**src/rtl/rename_free_list.sv**
```systemverilog
// Free list for the 48-entry physical register file: grants up to four of the
// lowest free tags per cycle to rename and takes back up to four tags from commit.
module rename_free_list (
    input  logic       i_clk,
    input  logic       i_rst,
    input  logic [2:0] i_req_count,
    input  logic [2:0] i_ret_count,
    input  logic [5:0] i_ret_p0,
    input  logic [5:0] i_ret_p1,
    input  logic [5:0] i_ret_p2,
    input  logic [5:0] i_ret_p3,
    output logic [5:0] o_req0,
    output logic [5:0] o_req1,
    output logic [5:0] o_req2,
    output logic [5:0] o_req3,
    output logic [2:0] o_req_count,
    output logic [5:0] o_avail_count
);

    localparam int NUM_TAGS = 48;

    logic [NUM_TAGS-1:0] free_q;
    logic [NUM_TAGS-1:0] free_d;
    logic [NUM_TAGS-1:0] alloc_mask;
    logic [NUM_TAGS-1:0] ret_mask;
    logic [2:0]          req_clamp;
    logic [2:0]          ret_clamp;
    logic [2:0]          grant_n;
    logic [5:0]          grant_tag [4];
    logic [5:0]          ret_tag   [4];
    logic [5:0]          avail;

    assign req_clamp = (i_req_count > 3'd4) ? 3'd4 : i_req_count;
    assign ret_clamp = (i_ret_count > 3'd4) ? 3'd4 : i_ret_count;

    assign ret_tag[0] = i_ret_p0;
    assign ret_tag[1] = i_ret_p1;
    assign ret_tag[2] = i_ret_p2;
    assign ret_tag[3] = i_ret_p3;

    // Priority scan from tag 0 upward picks the lowest free tags in order.
    always_comb begin
        alloc_mask = '0;
        grant_n    = 3'd0;
        for (int i = 0; i < 4; i++) begin
            grant_tag[i] = '0;
        end
        for (int t = 0; t < NUM_TAGS; t++) begin
            if (free_q[t] && (grant_n < req_clamp)) begin
                grant_tag[grant_n[1:0]] = 6'(t);
                alloc_mask[t]           = 1'b1;
                grant_n                 = grant_n + 3'd1;
            end
        end
    end

    // Out-of-range tags never match any t, so they drop out naturally.
    always_comb begin
        ret_mask = '0;
        for (int p = 0; p < 4; p++) begin
            for (int t = 0; t < NUM_TAGS; t++) begin
                if ((3'(p) < ret_clamp) && (ret_tag[p] == 6'(t))) begin
                    ret_mask[t] = 1'b1;
                end
            end
        end
    end

    // A granted tag was already free, so a same-cycle return of it is a no-op.
    assign free_d = (free_q | ret_mask) & ~alloc_mask;

    always_comb begin
        avail = '0;
        for (int t = 0; t < NUM_TAGS; t++) begin
            avail = avail + 6'(free_q[t]);
        end
    end

    assign o_avail_count = avail;

    always_ff @(posedge i_clk) begin
        if (i_rst) begin
            free_q      <= {{16{1'b1}}, {32{1'b0}}};
            o_req0      <= '0;
            o_req1      <= '0;
            o_req2      <= '0;
            o_req3      <= '0;
            o_req_count <= '0;
        end else begin
            free_q      <= free_d;
            o_req0      <= grant_tag[0];
            o_req1      <= grant_tag[1];
            o_req2      <= grant_tag[2];
            o_req3      <= grant_tag[3];
            o_req_count <= grant_n;
        end
    end

endmodule

```
**config.mk**
```make
export PLATFORM = asap7
export DESIGN_NAME = rename_free_list
export DESIGN_NICKNAME = d
export VERILOG_FILES = /design/src/rtl/rename_free_list.sv
export SDC_FILE = /design/constraint.sdc
export NUM_CORES = 1
export LEC_CHECK = 0
export BUFFER_PORTS_ARGS = -buffer_cell BUFx2_ASAP7_75t_R
export CAP_MARGIN = 20
export CORE_ASPECT_RATIO = 1.75
export CORE_MARGIN = 1.5
export CORE_UTILIZATION = 25
export CORNER = BC
export CTS_CLUSTER_SIZE = 28
export DETAILED_ROUTE_END_ITERATION = 16
export PLACE_DENSITY = 0.44
export SYNTH_ARGS = -nofsm -noshare
export SYNTH_HDL_FRONTEND = slang
export SYNTH_SLANG_ARGS = --single-unit
```
**constraint.sdc**
```tcl
# times in ps, capacitances in fF
create_clock -name i_clk -period 8100 [get_ports i_clk]
set_clock_uncertainty 5 [all_clocks]
set_input_delay 0 -clock i_clk [delete_from_list [all_inputs] [get_ports i_clk]]
set_output_delay 0 -clock i_clk [all_outputs]
set_load 1 [all_outputs]
```
==> impl_metrics.toml, run 1 <==
[drt]
first_iter_violations = 858
antenna_left = 0
vias = 24700
wl_m3_um = 6200
wl_um = 10800
drc = 0
m2_length_um = 3150
wl_per_cell_um = 4.17
vias_per_cell = 9.56
wl_m4_um = 725
firstDrtPassIters = 4

[grt]
grt_start_max_net_pins = 49
grt_pass1_wl_um = 14600
track_usage = 0.100
grt_pass1_vias = 21000
overflow = 0

[clock_network]
clock_path_buffers = 2
cts.clk_slew.worst_paths_ps = 15
cts.sinks = 75
cts_resized = 0
tritoncts = "done"
htreeDepth = 3
root_buffer = "BUFx8"
cts_made_buffers = 9
clock_latency_ps = 47

[worst_setup_path]
start_kind = "flip-flop"
r2r-start = "free_q[1]$_SDFF_PP0_"
crit_start = "free_q[1]$_SDFF_PP0_"
reg2reg_slack_ps = 5060
worst-path-max-fanout = 15
slowest_delay_ps = 68
path_class = "reg -> reg"
endpoint = "o_req1[3]$_SDFF_PP0_"
endpoint_kind = "flip-flop"
rr_endpoint = "o_req1[3]$_SDFF_PP0_"
critPathSlowestCell = "DFFHQNx1"
crit_top_cell = "OR4x1"
required_ps = 8140
r2r_cells = 93
crit_arrival_ps = 3080

[timing]
fmax_ghz = 0.329
setup_tns_ps = 0
drv_slew = 0
setup_ws_ps = 5060
hold_violations = 0
rsz0062_at_grt = "false"
tightest_slew_ps = 234
period_share = 0.375
finalSetupViolations = 0
max_slew_margin = 0.269
fin_crit_ps = 3040

[cells_and_area]
n_fill_cell = 4769
layout-drive-gt1-share = 0.296
fin_area_um2 = 262
insertedDiodeCount = 0
final_nets = 2342
fin_util = 0.257
area_growth_pct = 2.13

[status]
status = "finished clean"

[logic_synthesis]
yosysTopAreaCell = "DFFHQNx1"
async_flop_share = 0
synth_cell_types = 56
syn_nets = 2380
synth_warnings = 1
ys_ff_latch = 75
synth_ff_type = "DFFHQNx1"
ys_seq_area_frac = 0.0851
yosysTopAreaCellShare = 0.0851
yosys-top-cells-area = "DFFHQNx1 8.5%, AO221x1 7.7%, AO21x1 6.9%"
syn-mean-instance-area_um2 = 0.111
netlist_area_um2 = 257
syn_inst = 2306

[placed_design]
pre_cts_slack_ps = 5117
gp_congestion = 0.685
place_area_um2 = 259
io_buffers = 64
dp_hpwl_um = 9030

[die]
core_area_um2 = 1020
die_w_um = 27.2
fp.dieH_um = 45.4
die_area_um2 = 1240
rows = 156
ios = 65
start_util = 0.252

[min_path]
worstHoldPathType = "in -> reg"

[job]
cap_violations = 0
flip-flops by register name, summed over array words and instances, names as in the netlist:
| signal | cells |
|---|---|
| free_q | 48 |
| o_req0 | 6 |
| o_req1 | 6 |
| o_req2 | 6 |
| o_req3 | 6 |
| o_req_count | 3 |
cells in the final DEF (no fill, tap or decap), types with 15 or more instances in the layout:
cell,instances
OA31x2,29
OR2x2,55
DFFHQNx1,75
AO21x1,204
XNOR2x2,31
INVx1,214
OR5x1,17
AND2x2,174
NOR3x1,22
FAx1,42
NAND3x1,31
AO221x1,135
AO31x2,21
OA21x2,117
AND4x1,38
AOI211x1,18
AND3x1,174
AO32x1,30
OR3x1,130
AO211x2,28
NOR2x1,92
AND5x1,15
OA211x2,61
NAND2x1,145
OR4x1,52
BUFx2,67
AOI21x1,60
OAI21x1,60
routing by layer:
metal | up-vias | part of all wire | track usage
M1 | 8481 | - | -
M2 | 14100 | 0.29 | 0.172
M3 | 1821 | 0.58 | 0.249
M4 | 334 | 0.067 | 0.0142
M5 | 10 | 0.061 | 0.0400
M6 | 8 | 0 | 0.0000503
M7 | - | 0.0041 | 0.00343
worst min-delay path by stage:
stage	to	start	cells past startpoint	slack, ps
after CTS	free_q[28]$_SDFF_PP0_	i_ret_p2[3]	4	0.1
final	free_q[28]$_SDFF_PP0_	i_ret_p2[3]	4	6
after detailed placement	o_req1[1]	o_req1[1]$_SDFF_PP0_	2	45
after floorplan	free_q[30]$_SDFF_PP0_	i_rst	3	19
after global placement	o_req2[5]	o_req2[5]$_SDFF_PP0_	2	45
after global routing	free_q[29]$_SDFF_PP0_	i_ret_p2[3]	4	6
logic make-up after synthesis:
family / Yosys count / share of synthesized area
AND/OR/NAND/NOR: 973 / 0.358
AO/OA/AOI/OAI: 828 / 0.409
buffers and inverters: 338 / 0.0836
flip-flops: 75 / 0.0851
XOR/XNOR: 47 / 0.0300
adder cells (fa/ha/maj): 45 / 0.0349
Yosys cell counts (52+ instances only):
| master | n |
|---|---|
| NAND2x1 | 145 |
| INVx1 | 214 |
| OAI21x1 | 60 |
| AO221x1 | 135 |
| AO21x1 | 204 |
| OR3x1 | 130 |
| AND3x1 | 174 |
| AND2x2 | 174 |
| OR2x2 | 55 |
| OA211x2 | 61 |
| NOR2x1 | 92 |
| DFFHQNx1 | 75 |
| AOI21x1 | 60 |
| OR4x1 | 52 |
| OA21x2 | 117 |
worst max-delay path: cells and delay by family, from the launching register on:
kind	cells	cell delay (ps)
flops	1	68
simple gates	34	1034
xor+xnor	11	405
compound gates	47	1440
fa+ha+maj	1	30
cell type report:
class                   count  area (um2)  share of cell area
multi-input cells        1893         214               0.814
flip-flops and latches     75        21.9              0.0834
inverters                 215        9.42              0.0359
well taps                 312        9.10              0.0347
repair buffers             74        5.55              0.0212
clock buffers              13        2.60             0.00989
clock inverters             3       0.277             0.00106
timing repair:
| item | CTS | global route |
|---|---|---|
| endpoints found under the hold margin | 7 | 0 |
| setup buffers | 0 | 0 |
| hold buffers | 3 | 0 |
stage by stage:
stage,std cells,hold slack [ps]
6_report,2585,6.33
5_1_grt,2585,5.66
4_1_cts,2585,0.114
3_5_place_dp,2566,44.9
3_3_place_gp,2566,44.9
2_1_floorplan,2306,18.6
Power of run 1 is not shown: default switching activity piles up to over one toggle a cycle in this logic, so the estimate is an artifact.
==> run 2: changes to the inputs <==
PLACE_DENSITY = 0.46   (was 0.44)
clock period = 2550 ps   (was 8100 ps; I/O delays follow)
==> run 2 against run 1 <==
Hold slack worse by 1.5 ps. Critical path depth grew 7. Via count rose by 3.7%. Maximum frequency rose by 19%. Count of clock-buffer cells in the layout shrank 3. Non-clock buffer count up 319. Core utilization grew 3.2 points. Sequential cell count did not move. Wire length hardly changed. Highest routed layer unchanged. Largest cell class unchanged. Design area grew 12%. Die area unchanged. Cell count is 12% higher.
==> impl_metrics.toml, run 2 (synthesis results as in run 1) <==
[clock_network]
tritoncts = "done"
root_buffer = "BUFx8"
htreeDepth = 3
cts_made_buffers = 9
cts.clk_slew.worst_paths_ps = 19
cts.sinks = 75
clock_latency_ps = 48
postCtsHoldBufs = 0
clock_path_buffers = 2

[cells_and_area]
layout_commonest_cell = "BUFx3"
final_nets = 2663
layout_common_cells = "305 x BUFx3, 214 x INVx1, 183 x AO21x1, 169 x AND2x2, 168 x AND3x1"
layout-drive-gt1-share = 0.407
regMostFlops = "free_q"
insertedDiodeCount = 0
layout.cells.non_filler = 2906
fin_area_um2 = 295
largest_reg_flops = 48
area_growth_pct = 14.8

[worst_setup_path]
r2r_cells = 100
crit_arrival_ps = 2573
critical_path_buf_inv_count = 7
path_class = "reg -> reg"
slowest_delay_ps = 42
required_ps = 2577
critPathSlowestCell = "DFFHQNx1"
worst-path-max-fanout = 8
cp_num_cells = 100
crit_top_cell = "OA211x2"
cp_top_family = "compound AO/OA/AOI/OAI gates"
start_kind = "flip-flop"
reg2reg_slack_ps = 4
endpoint_kind = "flip-flop"

[timing]
rsz0062_at_grt = "true"
hold_violations = 0
fin_crit_ps = 2546
finalSetupViolations = 0
max_slew_margin = 0.258
fmax_ghz = 0.393
tightest_slew_ps = 237
setup_tns_ps = 0
period_share = 0.999
drv_slew = 0
hold_slack_ps = 4.86

[job]
cap_violations = 0

[placed_design]
io_buffers = 64
placed_cells = 2794
dp_hpwl_um = 9070
place_area_um2 = 280
gp_congestion = 0.654

[die]
fp.dieH_um = 45.4
die_w_um = 27.2
ios = 65
core_area_um2 = 1020
rows = 156
start_util = 0.252
die_area_um2 = 1240

[drt]
antenna_left = 0
vias_per_cell = 8.82
drc = 0
firstDrtPassIters = 5
first_iter_violations = 772
vias = 25600
wl_um = 10800
wl_per_cell_um = 3.71

[min_path]
hold_depth = 4
worstHoldPathType = "in -> reg"

[status]
status = "finished clean"

[grt]
track_usage = 0.0997
grt_start_max_net_pins = 53
overflow = 0
grt_pass1_vias = 22300
grt_pass1_wl_um = 14700
## run 2: changes by cell type in the layout (fill, tap and decap cells not counted), sizes merged
cell,change
CKINVDC,+1
INV,+2
XOR2,+1
BUF,+316
AND3,+1
## run 2: final timing paths
path / from / to
worst min-delay path: i_ret_p2[1] / free_q[23]$_SDFF_PP0_
worst min register to register: free_q[15]$_SDFF_PP0_ / free_q[15]$_SDFF_PP0_
worst max-delay path: free_q[2]$_SDFF_PP0_ / o_req0[0]$_SDFF_PP0_
worst max register to register: free_q[2]$_SDFF_PP0_ / o_req0[0]$_SDFF_PP0_
## run 2: worst min-delay path: cells and delay by family
kind	cells	cell delay, ps
compound gates	1	21
buf+inv	1	16
simple gates	2	31
## run 2: final cells by class
class,instances,area (um2)
fillers,4805,724
clock buffers,10,2.01
inverters,215,9.42
repair buffers,393,34.7
clock inverters,6,0.846
multi-input cells,1895,217
flip-flops and latches,75,21.9
well taps,312,9.10
## run 2: routing by layer
metal	vias to the layer above	part of all wire	track usage	wire, um
M7	-	0.00084	0.000712	9
M6	4	0.00028	0.000352	3
M5	4	0.064	0.0424	691
M4	276	0.074	0.0145	794
M3	1816	0.58	0.250	6280
M2	14400	0.28	0.167	3000
M1	9122	-	-	-
## run 2: stage by stage
stage / util / worst slack, ps
final: 0.289 / 3.55
after floorplan: - / -73.7
after detailed placement: 0.275 / -40.7
after global routing: 0.289 / -40.7
after CTS: 0.280 / 0.277
after global placement: 0.275 / -16.7
## run 2: repair_timing
| item | 4_1_cts | 5_1_grt |
|---|---|---|
| resized for setup | 18 | 51 |
| endpoints found under the setup margin | 24 | 24 |
| setup buffers | 11 | 81 |
| gates cloned | 1 | 3 |
| pin swaps | 17 | 117 |
Power of run 2 is left out for the same reason.
==> run 3: changes to the inputs <==
RECOVER_POWER = 100   (was default)
==> run 3 against run 2 <==
Cell count stayed put. Design area hardly changed. Sequential share of layout area hardly changed. Sequential cell count stayed put. Die area stayed put. Global-route usage stayed put. Maximum frequency hardly changed. Critical path depth stayed put. Core utilization hardly changed. Wire length stayed put. Register-to-register slack hardly changed. Hold slack stayed put. Critical endpoint unchanged.
==> impl_metrics.toml, run 3 (synthesis results as in run 1) <==
[status]
status = "finished clean"

[drt]
drc = 0
first_iter_violations = 772
vias_per_cell = 8.82
antenna_left = 0
wl_per_cell_um = 3.71
wl_um = 10800
vias = 25600
firstDrtPassIters = 5

[placed_design]
pre_cts_slack_ps = -40.7
dp_hpwl_um = 9070
io_buffers = 64
place_area_um2 = 280
gp_congestion = 0.654

[grt]
grt_start_max_net_pins = 53
top_usage_layer = "M3"
grt_pass1_wl_um = 14700
track_usage = 0.0997
grt_pass1_vias = 22300
overflow = 0
gr-usage-m3 = 0.250
grtUsagem2 = 0.167
use_m4 = 0.0145

[die]
die_w_um = 27.2
ios = 65
start_util = 0.252
core_area_um2 = 1020
rows = 156
fp.dieH_um = 45.4
die_area_um2 = 1240

[cells_and_area]
layout_common_cells = "305 x BUFx3, 214 x INVx1, 183 x AO21x1, 169 x AND2x2, 168 x AND3x1"
layout-drive-gt1-share = 0.406
insertedDiodeCount = 0
n_fill_cell = 4806
largest_reg_flops = 48
regMostFlops = "free_q"
fin_area_um2 = 295
layout_commonest_cell = "BUFx3"
final_nets = 2663
area_growth_pct = 14.8

[timing]
max_slew_margin = 0.258
drv_slew = 0
setup_ws_ps = 3.42
hold_slack_ps = 4.86
hold_violations = 0
rsz0062_at_grt = "true"
period_share = 0.999
finalSetupViolations = 0
tightest_slew_ps = 237
fmax_ghz = 0.393
fin_crit_ps = 2547

[worst_setup_path]
required_ps = 2577
reg2reg_slack_ps = 3
endpoint_kind = "flip-flop"
start_kind = "flip-flop"
crit_top_cell = "OA211x2"
crit_arrival_ps = 2574
cp_top_family = "compound AO/OA/AOI/OAI gates"
critical_path_buf_inv_count = 7
slowest_delay_ps = 42
critPathSlowestCell = "DFFHQNx1"
path_class = "reg -> reg"
worst-path-max-fanout = 8

[min_path]
worstHoldPathType = "in -> reg"

[clock_network]
htreeDepth = 3
tritoncts = "done"
clock_latency_ps = 48
clock_path_buffers = 2
cts_made_buffers = 9
cts.sinks = 75
root_buffer = "BUFx8"
cts.clk_slew.worst_paths_ps = 19
postCtsHoldBufs = 0

[job]
cap_violations = 0
-- run 3: metal layers --
metal | wire, um | share of wire
M5 | 691 | 0.064
M4 | 794 | 0.074
M7 | 9 | 0.00084
M6 | 3 | 0.00028
M2 | 3000 | 0.28
M3 | 6280 | 0.58
-- run 3: cell type report --
class,instances,area (um2),area share
clock buffer,10,2.01,0.00682
timing repair buffer,393,34.7,0.118
multi-input combinational,1895,217,0.736
sequential,75,21.9,0.0742
tap,312,9.10,0.0308
clock inverter,6,0.846,0.00287
inverter,215,9.42,0.0319
-- run 3: final timing paths --
kind,startpoint,endpoint,depth (start not counted)
setup reg to reg,free_q[2]$_SDFF_PP0_,o_req0[0]$_SDFF_PP0_,100
setup / recovery,free_q[2]$_SDFF_PP0_,o_req0[0]$_SDFF_PP0_,100
hold / removal,i_ret_p2[1],free_q[23]$_SDFF_PP0_,4
hold reg to reg,free_q[15]$_SDFF_PP0_,free_q[15]$_SDFF_PP0_,2
-- run 3: timing repair --
action,CTS,global route
setup endpoints to repair,24,24
pin swaps,17,117
cloned,1,3
setup buffers,11,81
resized for setup,18,51
-- run 3: stage by stage --
step           cells  TNS [ps]   util
4_1_cts         2822         0  0.280
5_1_grt         2906      -839  0.289
6_report        2906         0  0.289
3_3_place_gp    2794      -276  0.275
2_1_floorplan   2306     -1379      -
3_5_place_dp    2794      -818  0.275
-- run 3: worst register-to-register path: cells and delay by family (launching register included) --
kind            cells  stage delay [ps]
compound gates     50             1252
xor+xnor            8              215
buf+inv             7              121
flops               1               42
simple gates       35              898
Power of run 3 is left out for the same reason.
